<file path="config.mk">
export PLATFORM = asap7
export DESIGN_NAME = pin_bus_bridge
export DESIGN_NICKNAME = d
export VERILOG_FILES = /design/src/rtl/pin_bus_pkg.sv /design/src/rtl/pin_bus_bridge_counter.sv /design/src/rtl/pin_bus_bridge.sv
export SDC_FILE = /design/constraint.sdc
export NUM_CORES = 1
export LEC_CHECK = 0
export ABC_CLOCK_PERIOD_IN_PS = 993
export BUFFER_PORTS_ARGS = -buffer_cell BUFx3_ASAP7_75t_R
export CORE_MARGIN = 2
export CORE_UTILIZATION = 60
export CORNER = TC
export CTS_CLUSTER_SIZE = 16
export DETAILED_ROUTE_END_ITERATION = 6
export GPL_TIMING_DRIVEN = 1
export PLACE_DENSITY = 0.87
export SYNTH_ARGS = -nofsm -noshare
export SYNTH_HDL_FRONTEND = slang
export SYNTH_SLANG_ARGS = --single-unit
</file>
<file path="constraint.sdc">
# times in ps, capacitances in fF
create_clock -name clk -period 993 [get_ports clk]
set_input_delay 248.25 -clock clk [delete_from_list [all_inputs] [get_ports clk]]
set_output_delay 248.25 -clock clk [all_outputs]
set_load 2 [all_outputs]
</file>
<file path="src/rtl/pin_bus_pkg.sv">
// pin_bus_pkg -- shared types for the pin bus bridge.
//   state_e     : bridge FSM states
//   PH_*        : pin_phase encodings driven on the pin bus
//   beat_cw()   : width of a beat counter able to index 'beats' slices
package pin_bus_pkg;

   typedef enum logic [2:0] {
      S_IDLE,
      S_ADDR,
      S_WDATA,
      S_TURN,
      S_RDATA,
      S_DONE
   } state_e;

   localparam logic [1:0] PH_IDLE  = 2'd0;  // idle or bus turnaround
   localparam logic [1:0] PH_ADDR  = 2'd1;
   localparam logic [1:0] PH_WDATA = 2'd2;
   localparam logic [1:0] PH_RDATA = 2'd3;

   function automatic int beat_cw(input int beats);
      return (beats > 1) ? $clog2(beats) : 1;
   endfunction

endpackage

</file>
<file path="src/rtl/pin_bus_bridge_counter.sv">
// pin_beat_counter -- beat index within one bus phase.
//   clk_i/rst_i : clock, synchronous active-high reset
//   clr_i       : return to beat 0 (phase change); wins over en_i
//   en_i        : advance one beat; saturates at tc_i, never wraps
//   tc_i        : index of the final beat of the current phase
//   cnt_o       : current beat index
//   cnt_nxt_o   : index the counter takes at the next edge
//   last_o      : current beat is the final one
module pin_beat_counter #(
   parameter int CW = 2
) (
   input  logic          clk_i,
   input  logic          rst_i,
   input  logic          clr_i,
   input  logic          en_i,
   input  logic [CW-1:0] tc_i,
   output logic [CW-1:0] cnt_o,
   output logic [CW-1:0] cnt_nxt_o,
   output logic          last_o
);

   logic [CW-1:0] cnt_q, cnt_d;

   always_comb begin
      cnt_d = cnt_q;
      if (clr_i)
         cnt_d = '0;
      else if (en_i && (cnt_q != tc_i))
         cnt_d = cnt_q + CW'(1);
   end

   always_ff @(posedge clk_i) begin
      if (rst_i) cnt_q <= '0;
      else       cnt_q <= cnt_d;
   end

   assign cnt_o     = cnt_q;
   assign cnt_nxt_o = cnt_d;
   assign last_o    = (cnt_q == tc_i);

endmodule

</file>
<file path="src/rtl/pin_bus_bridge.sv">
// pin_bus_bridge -- serialises CPU read/write requests onto a narrow
// multiplexed pin bus (address beats, then write-data beats or a
// turnaround followed by read-data beats), all LSB slice first.
//   clk, rst          : clock, synchronous active-high reset
//   cpu_req/we/addr/wdata : request, sampled only in IDLE
//   cpu_rdata, cpu_ack    : read result, one-cycle completion pulse
//   pin_out/pin_oe        : beat driven to the pins and its enable
//   pin_in                : read-data beat from the pins
//   pin_wait              : external stall
//   pin_phase             : beat type (PH_* in pin_bus_pkg)
// Build option: define PIN_BUS_WAIT_EN to let pin_wait stall the
// ADDR/WDATA/RDATA phases; otherwise pin_wait has no effect.
module pin_bus_bridge
   import pin_bus_pkg::*;
#(
   parameter int AW = 32,
   parameter int DW = 32,
   parameter int PW = 8
) (
   input  logic          clk,
   input  logic          rst,
   input  logic          cpu_req,
   input  logic          cpu_we,
   input  logic [AW-1:0] cpu_addr,
   input  logic [DW-1:0] cpu_wdata,
   output logic [DW-1:0] cpu_rdata,
   output logic          cpu_ack,
   output logic [PW-1:0] pin_out,
   output logic [PW-1:0] pin_oe,
   input  logic [PW-1:0] pin_in,
   input  logic          pin_wait,
   output logic [1:0]    pin_phase
);

   localparam int AWB  = AW / PW;
   localparam int DWB  = DW / PW;
   localparam int MAXB = (AWB > DWB) ? AWB : DWB;
   localparam int CW   = beat_cw(MAXB);

`ifdef PIN_BUS_WAIT_EN
   localparam bit WAIT_EN = 1'b1;
`else
   localparam bit WAIT_EN = 1'b0;
`endif

   state_e        state_q, state_d;
   logic          we_q, we_d;
   logic [AW-1:0] addr_q, addr_d;
   logic [DW-1:0] wdata_q, wdata_d;
   logic [DW-1:0] rdata_q, rdata_d;

   logic          ack_q;
   logic [PW-1:0] pout_q, pout_d;
   logic [PW-1:0] poe_q, poe_d;
   logic [1:0]    phase_q, phase_d;

   logic          cnt_clr, cnt_en, cnt_last, frozen;
   logic [CW-1:0] cnt, cnt_nxt, cnt_tc;

   assign cnt_tc = (state_q == S_ADDR) ? CW'(AWB - 1) : CW'(DWB - 1);

   pin_beat_counter #(.CW(CW)) u_cnt (
      .clk_i     (clk),
      .rst_i     (rst),
      .clr_i     (cnt_clr),
      .en_i      (cnt_en),
      .tc_i      (cnt_tc),
      .cnt_o     (cnt),
      .cnt_nxt_o (cnt_nxt),
      .last_o    (cnt_last)
   );

   // A stall only applies while beats are moving on the pins.
   assign frozen = WAIT_EN & pin_wait &
                   ((state_q == S_ADDR) || (state_q == S_WDATA) || (state_q == S_RDATA));

   // Next-state, request latch and read-data capture.
   always_comb begin
      state_d = state_q;
      we_d    = we_q;
      addr_d  = addr_q;
      wdata_d = wdata_q;
      rdata_d = rdata_q;
      cnt_clr = 1'b0;
      cnt_en  = 1'b0;
      case (state_q)
         S_IDLE: begin
            if (cpu_req) begin
               we_d    = cpu_we;
               addr_d  = cpu_addr;
               wdata_d = cpu_wdata;
               state_d = S_ADDR;
               cnt_clr = 1'b1;
            end
         end
         S_ADDR: begin
            if (!frozen) begin
               if (cnt_last) begin
                  state_d = we_q ? S_WDATA : S_TURN;
                  cnt_clr = 1'b1;
               end else begin
                  cnt_en = 1'b1;
               end
            end
         end
         S_WDATA: begin
            if (!frozen) begin
               if (cnt_last) begin
                  state_d = S_DONE;
                  cnt_clr = 1'b1;
               end else begin
                  cnt_en = 1'b1;
               end
            end
         end
         S_TURN: begin
            state_d = S_RDATA;
            cnt_clr = 1'b1;
         end
         S_RDATA: begin
            if (!frozen) begin
               rdata_d[int'(cnt)*PW +: PW] = pin_in;
               if (cnt_last) begin
                  state_d = S_DONE;
                  cnt_clr = 1'b1;
               end else begin
                  cnt_en = 1'b1;
               end
            end
         end
         S_DONE:  state_d = S_IDLE;
         default: state_d = S_IDLE;
      endcase
   end

   // Outputs are decoded from the next state and next beat index so the
   // pin registers present each beat in the same cycle the FSM is in it.
   always_comb begin
      pout_d  = '0;
      poe_d   = '0;
      phase_d = PH_IDLE;
      case (state_d)
         S_ADDR: begin
            pout_d  = addr_d[int'(cnt_nxt)*PW +: PW];
            poe_d   = '1;
            phase_d = PH_ADDR;
         end
         S_WDATA: begin
            pout_d  = wdata_d[int'(cnt_nxt)*PW +: PW];
            poe_d   = '1;
            phase_d = PH_WDATA;
         end
         S_RDATA: phase_d = PH_RDATA;
         default: ;
      endcase
   end

   always_ff @(posedge clk) begin
      if (rst) begin
         state_q <= S_IDLE;
         we_q    <= 1'b0;
         addr_q  <= '0;
         wdata_q <= '0;
         rdata_q <= '0;
         ack_q   <= 1'b0;
         pout_q  <= '0;
         poe_q   <= '0;
         phase_q <= PH_IDLE;
      end else begin
         state_q <= state_d;
         we_q    <= we_d;
         addr_q  <= addr_d;
         wdata_q <= wdata_d;
         rdata_q <= rdata_d;
         ack_q   <= (state_d == S_DONE);
         pout_q  <= pout_d;
         poe_q   <= poe_d;
         phase_q <= phase_d;
      end
   end

   assign cpu_rdata = rdata_q;
   assign cpu_ack   = ack_q;
   assign pin_out   = pout_q;
   assign pin_oe    = poe_q;
   assign pin_phase = phase_q;

endmodule

</file>
==> results of run 1 <==
layer usage:
layer  share of wire  vias up
M7                 0        -
M6                 0        0
M5             0.080        0
M4              0.11      121
M3              0.47      367
M2              0.34     2910
M1                 -     2234
state kept, by name, indices dropped and copies added (netlist names):
register / flops
state_q: 3
cpu_ack: 1
addr_q: 32
we_q: 1
cpu_rdata: 32
pin_phase: 2
pin_oe: 1
pin_out: 8
u_cnt.cnt_o: 2
wdata_q: 32
cell usage in the layout, fill, tap and decap left out, drive strengths merged:
cell    count
OR3         6
NAND2      95
NOR2       63
AO21       78
AND4        3
INV        56
AO32        8
AOI221      1
AOI211      8
OAI22       1
XOR2        1
AND2       22
AOI22       1
OA21        6
OA31        1
OAI21       2
OR2         3
AO221       1
OA211      67
AOI21      10
DFFHQN    114
BUF       156
AND3       14
stage by stage:
step	utilization	hold slack, ps	setup WS (ps)	power (mW)	instances
2_1_floorplan	-	62.6	500	0.194	615
3_3_place_gp	0.697	64.0	394	0.206	769
3_5_place_dp	0.697	64.4	387	0.207	769
4_1_cts	0.734	65.0	466	0.348	799
5_1_grt	0.734	65.7	443	0.356	799
6_report	0.734	64.9	452	0.347	799
cells in the mapped netlist (all sizes together):
cell    instances  area, um2
DFFHQN        114       33.2
AOI22           1      0.146
XOR2            1      0.160
OA211          67       7.81
AND4            3      0.321
OA21            6      0.612
AOI21          10       1.17
OR2             3      0.350
AND3           14       1.22
OA31            1      0.219
BUF            57       4.45
OR3             6      0.539
AO221           1      0.146
AO21           78       6.82
OAI21           2      0.233
AOI221          1      0.204
OAI22           1      0.146
NAND2          95       8.31
NOR2           63       5.51
INV            53       2.32
AOI211          8       1.40
AO32            8      0.933
AND2           22       1.92
worst min path at each step:
| stage | start | depth (start not counted) | slack [ps] | to |
|---|---|---|---|---|
| floorplan | wdata_q[0] | 2 | 63 | wdata_q[0] |
| global placement | addr_q[28] | 2 | 64 | addr_q[28] |
| detailed placement | wdata_q[4] | 2 | 64 | wdata_q[4] |
| CTS | addr_q[27] | 2 | 65 | addr_q[27] |
| global route | wdata_q[4] | 2 | 66 | wdata_q[4] |
| finish | wdata_q[4] | 2 | 65 | wdata_q[4] |
kinds of logic after synthesis:
logic type | count (synthesis) | synth area share
XOR/XNOR | 1 | 0.00205
AND/OR/NAND/NOR | 206 | 0.233
buffers and inverters | 110 | 0.0865
AO/OA/AOI/OAI | 184 | 0.254
flip-flops | 114 | 0.425
final cells by class:
| type | count | area (um2) | share of cell area |
|---|---|---|---|
| multi-input cells | 391 | 38.2 | 0.414 |
| flip-flops and latches | 114 | 33.2 | 0.361 |
| repair buffers | 129 | 11.3 | 0.122 |
| clock buffers | 27 | 4.53 | 0.0492 |
| well taps | 82 | 2.39 | 0.0259 |
| inverters | 53 | 2.33 | 0.0253 |
| clock inverters | 3 | 0.219 | 0.00237 |
worst min-delay path, delay by kind of cell (launching register included):
| family | cells | cell delay, ps |
|---|---|---|
| flip-flops | 1 | 48 |
| AO/OA/AOI/OAI | 1 | 21 |
| AND/OR/NAND/NOR | 1 | 9 |
where the power goes:
part | internal, mW | total [mW] | switching [mW]
sequential | 0.147 | 0.151 | 0.00389
clock | 0.0909 | 0.144 | 0.0531
combinational | 0.0255 | 0.0526 | 0.0271
==> load_flow_metrics.sql, run 1 <==
INSERT INTO impl_metrics (metric_group, metric, value, unit) VALUES
('cts', 'clk_transition_reported_paths', '13', 'ps'),
('cts', 'cts_hold_buffers', '0', ''),
('status', 'run_status', 'complete, no violations', ''),
('cts', 'post_cts_resized', '0', ''),
('global_routing', 'grt_overflow_total', '0', ''),
('cts', 'cts-htree-levels', '4', ''),
('synth', 'synthesis.instances', '615', ''),
('cts', 'total_setup_buffers_inserted_after_cts', '0', ''),
('synth', 'seq_area_frac_synth', '0.425', ''),
('synth', 'ys_seq_elements', '114', ''),
('global_routing', 'track_usage', '0.0849', ''),
('power_and_ir_drop', 'power.leakage', '86.7', 'nW'),
('drt', 'drt-wirelength-per-cell', '2.09', 'um'),
('cts', 'cts_inserted_buffers', '17', ''),
('layout', 'fraction_of_layout_instances_using_a_drive_strength_above_1', '0.365', ''),
('drt', 'firstDrtPassIters', '4', ''),
('die', 'initial_cell_density_of_the_core', '0.623', ''),
('critical_path', 'rr_endpoint', 'pin_out[6]', ''),
('critical_path', 'critPathBufInv', '2', ''),
('drt', 'wl_m4', '181', 'um'),
('power_and_ir_drop', 'power.ir.vdd_worst', '1.26', 'mV'),
('synth', 'netlist_area', '78.2', 'um2'),
('critical_path', 'critPathLaunch', 'cpu_req', ''),
('critical_path', 'timing.critical_path.cells', 'BUFx3 > AND3x1 > NAND2x1 > BUFx3 > NAND2x1 > OA211x2 > AO21x1 > AO21x1 > AO32x1', ''),
('layout', 'area_delta_synth_final', '17.9', '%'),
('die', 'ioPinCount', '128', ''),
('layout', 'filler_cell_count', '616', ''),
('drt', 'detail_route.iter0.violations', '172', ''),
('critical_path', 'crit_arrival', '615', 'ps'),
('layout', 'diodes', '0', ''),
('placed_design', 'placement.io_buffers', '126', ''),
('global_routing', 'grt_util_m4', '0.0442', ''),
('sta', 'setup_viol', '0', ''),
('critical_path', 'crit_path_end', 'pin_out[6]', ''),
('hold_path', 'holdCritPathClass', 'reg -> reg', ''),
('power_and_ir_drop', 'pwr_density_cell', '3770', 'nW/um2'),
('die', 'fp-row-count', '41', ''),
('cts', 'cts-root-buf', 'BUFx4_ASAP7_75t_R', ''),
('cts', 'clock_sinks', '114', ''),
('critical_path', 'reg2reg_setup_slack', '520', 'ps'),
('sta', 'timing.clock.skew', '10.1', 'ps'),
('placed_design', 'dpl.hpwl', '1220', 'um'),
('critical_path', 'end_kind', 'flop', ''),
('critical_path', 'ff2ff_path_depth', '6', ''),
('drt', 'vias_per_cell', '7.05', ''),
('die', 'vert_die_dim', '15.4', 'um'),
('global_routing', 'grt_max_degree', '73', ''),
('global_routing', 'most_used_layer_global_route', 'M2', ''),
('synth', 'syn_nets', '692', ''),
('layout', 'final_cell_area', '92.2', 'um2'),
('placed_design', 'gp_congestion', '0.559', ''),
('sta', 'setup_tns', '0', 'ps'),
('sta', 'finalHoldViolations', '0', ''),
('sta', 'rsz0062_at_grt', 'no', ''),
('run', 'timing.max_cap.violations', '0', ''),
('global_routing', 'grt_pass1_vias', '5233', ''),
('drt', 'final_antenna_net_count', '0', ''),
('drt', 'route.final.wire_length', '1670', 'um'),
('synth', 'yosysUniqueCellTypes', '29', ''),
('cts', 'cts.path.max_buffers', '2', ''),
('die', 'floorplan.die_area', '238', 'um2'),
('drt', 'm2_length', '574', 'um'),
('die', 'placeableCoreArea', '126', 'um2'),
('layout', 'num-nets-final', '783', ''),
('sta', 'worstMarginPinSlew', '233', 'ps'),
('drt', 'routed-via-count', '5632', ''),
('global_routing', 'global_route.usage.m2', '0.164', ''),
('critical_path', 'rr_startpoint', 'state_q[2]', ''),
('synth', 'postSynthAreaPerCell', '0.127', 'um2'),
('critical_path', 'timing.setup.critical_path_class', 'in -> reg', ''),
('global_routing', 'use_m3', '0.161', '');
Power figures use the tool's default switching activity.
==> inputs of run 2 (changes only) <==
Settings changed: ABC_CLOCK_PERIOD_IN_PS 993 to 500, CORE_UTILIZATION 60 to 56, PLACE_DENSITY 0.87 to 0.82.
Clock period 993 ps to 500 ps, I/O delays scaled along.
==> load_flow_metrics.sql, run 2 (synthesized netlist as in run 1, its figures left out) <==
INSERT INTO impl_metrics (metric_group, metric, value, unit) VALUES
('critical_path', 'crit_arrival', '492', 'ps'),
('die', 'floorplan.die_area', '250', 'um2'),
('layout', 'filler_cell_count', '685', ''),
('placed_design', 'dpl.hpwl', '1230', 'um'),
('cts', 'cts.path.max_buffers', '2', ''),
('drt', 'vias_per_cell', '6.96', ''),
('die', 'vert_die_dim', '15.8', 'um'),
('power_and_ir_drop', 'pwr_density_cell', '7620', 'nW/um2'),
('layout', 'seqCellArea', '33.2', 'um2'),
('layout', 'num-nets-final', '788', ''),
('cts', 'cts_hold_buffers', '0', ''),
('global_routing', 'grt_pass1_vias', '5360', ''),
('layout', 'final_common_cell', 'BUFx3_ASAP7_75t_R', ''),
('sta', 'timing.clock.skew', '5.18', 'ps'),
('drt', 'route.final.wire_length', '1680', 'um'),
('layout', 'area_of_the_multi_input_gates', '38.2', 'um2'),
('critical_path', 'cell_class_contributing_the_biggest_share_of_worst_path_delay', 'compound AO/OA/AOI/OAI gates', ''),
('placed_design', 'placement.setup.worst_slack', '60.9', 'ps'),
('cts', 'clock_sinks', '114', ''),
('die', 'ioPinCount', '128', ''),
('sta', 'setup_viol', '0', ''),
('drt', 'routed-via-count', '5636', ''),
('status', 'run_status', 'complete, no violations', ''),
('global_routing', 'grt_overflow_total', '0', ''),
('sta', 'finalHoldViolations', '0', ''),
('cts', 'clk-insertion-delay-late', '83', 'ps'),
('cts', 'total_setup_buffers_inserted_after_cts', '0', ''),
('die', 'initial_cell_density_of_the_core', '0.575', ''),
('die', 'placeableCoreArea', '136', 'um2'),
('sta', 'rsz0062_at_grt', 'no', ''),
('critical_path', 'critical_path.startpoint_type', 'flop', ''),
('sta', 'slew_viol_final', '0', ''),
('layout', 'area_delta_synth_final', '19.3', '%'),
('sta', 'share_of_the_cycle_needed_by_the_critical_path_after_routing', '0.835', ''),
('cts', 'cts-htree-levels', '4', ''),
('die', 'fp-row-count', '43', ''),
('critical_path', 'worst_path_max_fanout', '33', ''),
('sta', 'holdWs', '64.7', 'ps'),
('sta', 'worstMarginPinSlew', '153', 'ps'),
('sta', 'postLayoutSetupSlackWorst', '82.6', 'ps'),
('critical_path', 'cp_slowest_cell', 'DFFHQNx1_ASAP7_75t_R', ''),
('hold_path', 'holdCritPathClass', 'reg -> reg', ''),
('critical_path', 'timing.critical_path.cells', 'AND3x1 > OAI21x1 > AND4x2 > OA211x2 > AO21x1 > AO21x1 > AO32x1', ''),
('cts', 'clk_transition_reported_paths', '14', 'ps'),
('critical_path', 'critPathBufInv', '0', ''),
('cts', 'cts_tree', 'done', ''),
('layout', 'mostFrequentLayoutCells', 'BUFx3_ASAP7_75t_R, DFFHQNx1_ASAP7_75t_R, NAND2x1_ASAP7_75t_R, AO21x1_ASAP7_75t_R, OA211x2_ASAP7_75t_R', ''),
('drt', 'drt-wirelength-per-cell', '2.07', 'um'),
('critical_path', 'end_kind', 'flop', ''),
('cts', 'cts_inserted_buffers', '17', ''),
('sta', 'fmaxAchievable', '2400', 'MHz'),
('drt', 'detail_route.iter0.violations', '116', ''),
('placed_design', 'gp_congestion', '0.572', ''),
('power_and_ir_drop', 'power.leakage', '88.4', 'nW'),
('critical_path', 'timing.setup.critical_path_class', 'reg -> reg', ''),
('sta', 'setup_tns', '0', 'ps'),
('global_routing', 'track_usage', '0.0817', ''),
('sta', 'timing.final.crit_period', '417', 'ps'),
('global_routing', 'grt_max_degree', '94', ''),
('power_and_ir_drop', 'power.ir.vdd_worst', '3.63', 'mV'),
('drt', 'firstDrtPassIters', '4', ''),
('critical_path', 'timing.critical_path.required', '575', 'ps'),
('sta', 'slew_headroom', '0.523', ''),
('drt', 'drt_drc_violations_left', '0', ''),
('global_routing', 'global_route_wire_length_before_repair', '2620', 'um'),
('cts', 'cts-root-buf', 'BUFx4_ASAP7_75t_R', ''),
('cts', 'post_cts_resized', '0', ''),
('placed_design', 'placement.io_buffers', '126', ''),
('layout', 'fraction_of_layout_instances_using_a_drive_strength_above_1', '0.372', ''),
('layout', 'diodes', '0', ''),
('critical_path', 'crit_path_max_incr_delay', '98', 'ps'),
('run', 'timing.max_cap.violations', '0', ''),
('critical_path', 'critical-path-top-cell-by-count', 'AO21x1_ASAP7_75t_R', ''),
('die', 'chipWidth', '15.8', 'um'),
('drt', 'final_antenna_net_count', '0', '');
-- run 2: layout make-up --
type | count | share of cell area
clock buffers | 26 | 0.0506
clock inverters | 6 | 0.00500
inverters | 53 | 0.0250
multi-input cells | 391 | 0.409
flip-flops and latches | 114 | 0.356
well taps | 86 | 0.0269
repair buffers | 134 | 0.127
-- run 2: metal layers --
metal  wire (um)  share of wire  up-vias  track usage
M2           579           0.34     2961        0.164
M7             0              0        -            0
M5           103          0.061        0       0.0333
M1             -              -     2246            -
M4           183           0.11       86       0.0417
M6             0              0        0            0
M3           814           0.48      343        0.161
-- run 2: power by group --
group          switching (mW)  internal [mW]
logic                  0.0542         0.0511
clock network           0.112          0.195
registers             0.00718          0.291
-- run 2: worst paths after layout --
check | from | end | slack [ps] | cells past startpoint
worst max-delay path | state_q[1] | pin_out[1] | 83 | 7
worst min-delay path | wdata_q[4] | wdata_q[4] | 65 | 2
worst max register to register | state_q[1] | pin_out[1] | 83 | 7
worst min register to register | wdata_q[4] | wdata_q[4] | 65 | 2
-- run 2: stage by stage --
stage                     cells  cell area [um2]  power, mW   util
after detailed placement    778             88.1      0.411  0.648
after global placement      778             88.1      0.410  0.648
after CTS                   810             93.3      0.713  0.686
after global routing        810             93.3      0.728  0.686
final                       810             93.3      0.711  0.686
after floorplan             615             78.2      0.386      -
-- run 2: tightest hold or removal path, stage by stage, from the launching register on --
cell,delay (ps)
DFFHQNx1_ASAP7_75t_R,48
AO21x1_ASAP7_75t_R,21
NOR2x1_ASAP7_75t_R,9
==> inputs of run 3 (changes only) <==
Settings changed: ABC_AREA set to 1, ABC_CLOCK_PERIOD_IN_PS 500 to 373, CORE_UTILIZATION 56 to 51, PLACE_DENSITY 0.82 to 0.78.
Clock period 500 ps to 373 ps, I/O delays scaled along.
==> load_flow_metrics.sql, run 3 <==
INSERT INTO impl_metrics (metric_group, metric, value, unit) VALUES
('status', 'run_status', 'complete, no violations', ''),
('power_and_ir_drop', 'combPwrFrac', '0.162', ''),
('layout', 'area_delta_synth_final', '17.8', '%'),
('power_and_ir_drop', 'power.leakage', '97.1', 'nW'),
('synth', 'yosysUniqueCellTypes', '25', ''),
('power_and_ir_drop', 'switching_share', '0.248', ''),
('power_and_ir_drop', 'pwr-share-seq', '0.410', ''),
('sta', 'setup_viol', '0', ''),
('synth', 'seq_area_frac_synth', '0.387', ''),
('placed_design', 'dpl.hpwl', '1320', 'um'),
('critical_path', 'worst_path_max_fanout', '82', ''),
('drt', 'route.final.wire_length', '1740', 'um'),
('synth', 'netlist.area_leader.share', '0.387', ''),
('sta', 'finalHoldViolations', '0', ''),
('cts', 'cts_tree', 'done', ''),
('cts', 'post_cts_resized', '0', ''),
('critical_path', 'timing.critical_path.required', '439', 'ps'),
('synth', 'synth_common_cells', 'DFFHQNx1_ASAP7_75t_R, NOR2x1_ASAP7_75t_R, AND2x2_ASAP7_75t_R', ''),
('layout', 'filler_cell_count', '795', ''),
('drt', 'firstDrtPassIters', '4', ''),
('die', 'placeableCoreArea', '164', 'um2'),
('layout', 'area_of_the_multi_input_gates', '44.4', 'um2'),
('drt', 'detail_route.iter0.violations', '161', ''),
('layout', 'num-nets-final', '837', ''),
('cts', 'cts.path.max_buffers', '2', ''),
('power_and_ir_drop', 'power.net_switching', '237', 'uW'),
('synth', 'yosys-top-cells-area', 'DFFHQNx1_ASAP7_75t_R, NOR2x1_ASAP7_75t_R, AND2x2_ASAP7_75t_R', ''),
('global_routing', 'grt_max_degree', '83', ''),
('power_and_ir_drop', 'pwr_density_cell', '9450', 'nW/um2'),
('layout', 'diodes', '0', ''),
('power_and_ir_drop', 'power.ir.vdd_worst', '2.94', 'mV'),
('die', 'vert_die_dim', '17.0', 'um'),
('sta', 'timing.final.crit_period', '369', 'ps'),
('sta', 'timing.clock.skew', '4.66', 'ps'),
('drt', 'drt-wirelength-per-cell', '2.01', 'um'),
('critical_path', 'end_kind', 'flop', ''),
('global_routing', 'grt_pass1_vias', '5507', ''),
('sta', 'worstMarginPinSlew', '147', 'ps'),
('hold_path', 'holdCritPathClass', 'in -> reg', ''),
('drt', 'drt_drc_violations_left', '0', ''),
('layout', 'mostFrequentLayoutCells', 'BUFx3_ASAP7_75t_R, DFFHQNx1_ASAP7_75t_R, NOR2x1_ASAP7_75t_R, AND2x2_ASAP7_75t_R, AO21x1_ASAP7_75t_R', ''),
('cts', 'cts-root-buf', 'BUFx4_ASAP7_75t_R', ''),
('synth', 'synthesis.instances', '662', ''),
('sta', 'share_of_the_cycle_needed_by_the_critical_path_after_routing', '0.988', ''),
('synth', 'postSynth.asyncResetShare', '0', ''),
('placed_design', 'gp_congestion', '0.582', ''),
('critical_path', 'crit_arrival', '434', 'ps'),
('sta', 'fmaxAchievable', '2710', 'MHz'),
('synth', 'yosysWarningCount', '1', ''),
('drt', 'routed-via-count', '5676', ''),
('power_and_ir_drop', 'power.share.clock', '0.428', ''),
('layout', 'seqCellArea', '33.2', 'um2'),
('cts', 'clock_sinks', '114', ''),
('global_routing', 'global_route_wire_length_before_repair', '2770', 'um'),
('critical_path', 'timing.setup.critical_path_class', 'reg -> reg', ''),
('die', 'initial_cell_density_of_the_core', '0.525', ''),
('synth', 'syn_nets', '739', ''),
('sta', 'slew_viol_final', '0', ''),
('die', 'ioPinCount', '128', ''),
('global_routing', 'track_usage', '0.0755', ''),
('die', 'fp-row-count', '47', ''),
('critical_path', 'critical_path.startpoint_type', 'flop', ''),
('cts', 'cts_hold_buffers', '0', ''),
('die', 'chipWidth', '17.0', 'um'),
('synth', 'netlist_area', '85.9', 'um2'),
('cts', 'cts_inserted_buffers', '17', ''),
('power_and_ir_drop', 'p_total', '957', 'uW'),
('drt', 'final_antenna_net_count', '0', ''),
('run', 'timing.max_cap.violations', '0', ''),
('global_routing', 'grt_overflow_total', '0', ''),
('drt', 'vias_per_cell', '6.56', ''),
('layout', 'fraction_of_layout_instances_using_a_drive_strength_above_1', '0.375', ''),
('cts', 'clk_transition_reported_paths', '13', 'ps'),
('cts', 'clk-insertion-delay-late', '83', 'ps'),
('synth', 'dominant_cell_by_count_in_the_synthesized_netlist', 'DFFHQNx1_ASAP7_75t_R', ''),
('layout', 'final_common_cell', 'BUFx3_ASAP7_75t_R', ''),
('layout', 'final_core_utilization', '0.618', ''),
('cts', 'total_setup_buffers_inserted_after_cts', '0', ''),
('sta', 'setup_tns', '0', 'ps'),
('sta', 'rsz0062_at_grt', 'no', ''),
('synth', 'postSynthAreaPerCell', '0.130', 'um2'),
('sta', 'slew_headroom', '0.542', ''),
('synth', 'ys_seq_elements', '114', ''),
('synth', 'synth_top_cell_by_area', 'DFFHQNx1_ASAP7_75t_R', ''),
('cts', 'cts-htree-levels', '4', ''),
('placed_design', 'placement.io_buffers', '126', ''),
('die', 'floorplan.die_area', '288', 'um2'),
('power_and_ir_drop', 'power.internal', '719', 'uW'),
('synth', 'synthFlopType', 'DFFHQNx1_ASAP7_75t_R', '');
[run 3: cell types whose count changed after synthesis, moves of 9 or more]
cell | before | now
AO21x1_ASAP7_75t_R | 78 | 67
OAI21x1_ASAP7_75t_R | 2 | 49
NOR2x1_ASAP7_75t_R | 63 | 72
NAND2x1_ASAP7_75t_R | 95 | 38
AOI21x1_ASAP7_75t_R | 10 | 43
AND3x1_ASAP7_75t_R | 14 | 5
NAND3x1_ASAP7_75t_R | 0 | 34
AND2x2_ASAP7_75t_R | 22 | 69
OA211x2_ASAP7_75t_R | 67 | 32
[run 3: layout make-up]
type | count | share of cell area
clock inverter | 1 | 0.000720
sequential | 114 | 0.328
clock buffer | 29 | 0.0497
tap | 94 | 0.0271
multi-input combinational | 425 | 0.438
timing repair buffer | 139 | 0.127
inverter | 63 | 0.0287
[run 3: layer usage]
layer	wire (um)	track usage	share of wire
M3	759	0.134	0.44
M6	0	0	0
M7	0	0	0
M5	94	0.0328	0.054
M4	240	0.0479	0.14
M2	648	0.158	0.37
[run 3: logic make-up (layout without fill, tap and decap cells)]
kind of cell	after synthesis	after routing	synth area share
AO/OA/AOI/OAI	196	196	0.243
flip-flops	114	114	0.387
buffers and inverters	123	232	0.0969
AND/OR/NAND/NOR	229	229	0.273
[run 3: power by group through the flow]
| stage | Clock, mW | Sequential [mW] | Combinational, mW |
|---|---|---|---|
| 2_1_floorplan | 0 | 0.401 | 0.128 |
| 3_3_place_gp | 0 | 0.402 | 0.154 |
| 3_5_place_dp | 0 | 0.402 | 0.155 |
| 4_1_cts | 0.413 | 0.392 | 0.156 |
| 5_1_grt | 0.426 | 0.392 | 0.163 |
| 6_report | 0.409 | 0.392 | 0.155 |
[run 3: worst max-delay path, stage by stage (launching register included)]
cell,delay [ps]
DFFHQNx1_ASAP7_75t_R,91
NAND2x2_ASAP7_75t_R,33
NOR2x2_ASAP7_75t_R,29
BUFx24_ASAP7_75t_R,38
NOR2x1_ASAP7_75t_R,24
AO21x1_ASAP7_75t_R,27
OAI21x1_ASAP7_75t_R,16
AOI21x1_ASAP7_75t_R,16
OAI21x1_ASAP7_75t_R,17
AOI21x1_ASAP7_75t_R,16
[run 3: final timing paths]
check | start | to | slack [ps] | depth (start not counted)
setup / recovery | state_q[1] | pin_out[3] | 4 | 9
hold / removal | rst | pin_out[0] | 39 | 2
setup reg to reg | state_q[1] | pin_out[3] | 4 | 9
hold reg to reg | cpu_rdata[9] | cpu_rdata[9] | 77 | 2
[run 3: per-stage QoR]
stage | hold slack [ps] | std cells | area, um2 | setup slack (ps)
4_1_cts | 34.5 | 865 | 101 | 24.8
6_report | 39.2 | 865 | 101 | 4.40
5_1_grt | 34.2 | 865 | 101 | 6.21
3_5_place_dp | 76.0 | 835 | 96.1 | 22.0
3_3_place_gp | 76.1 | 835 | 96.1 | 26.8
2_1_floorplan | 81.1 | 662 | 85.9 | 71.6
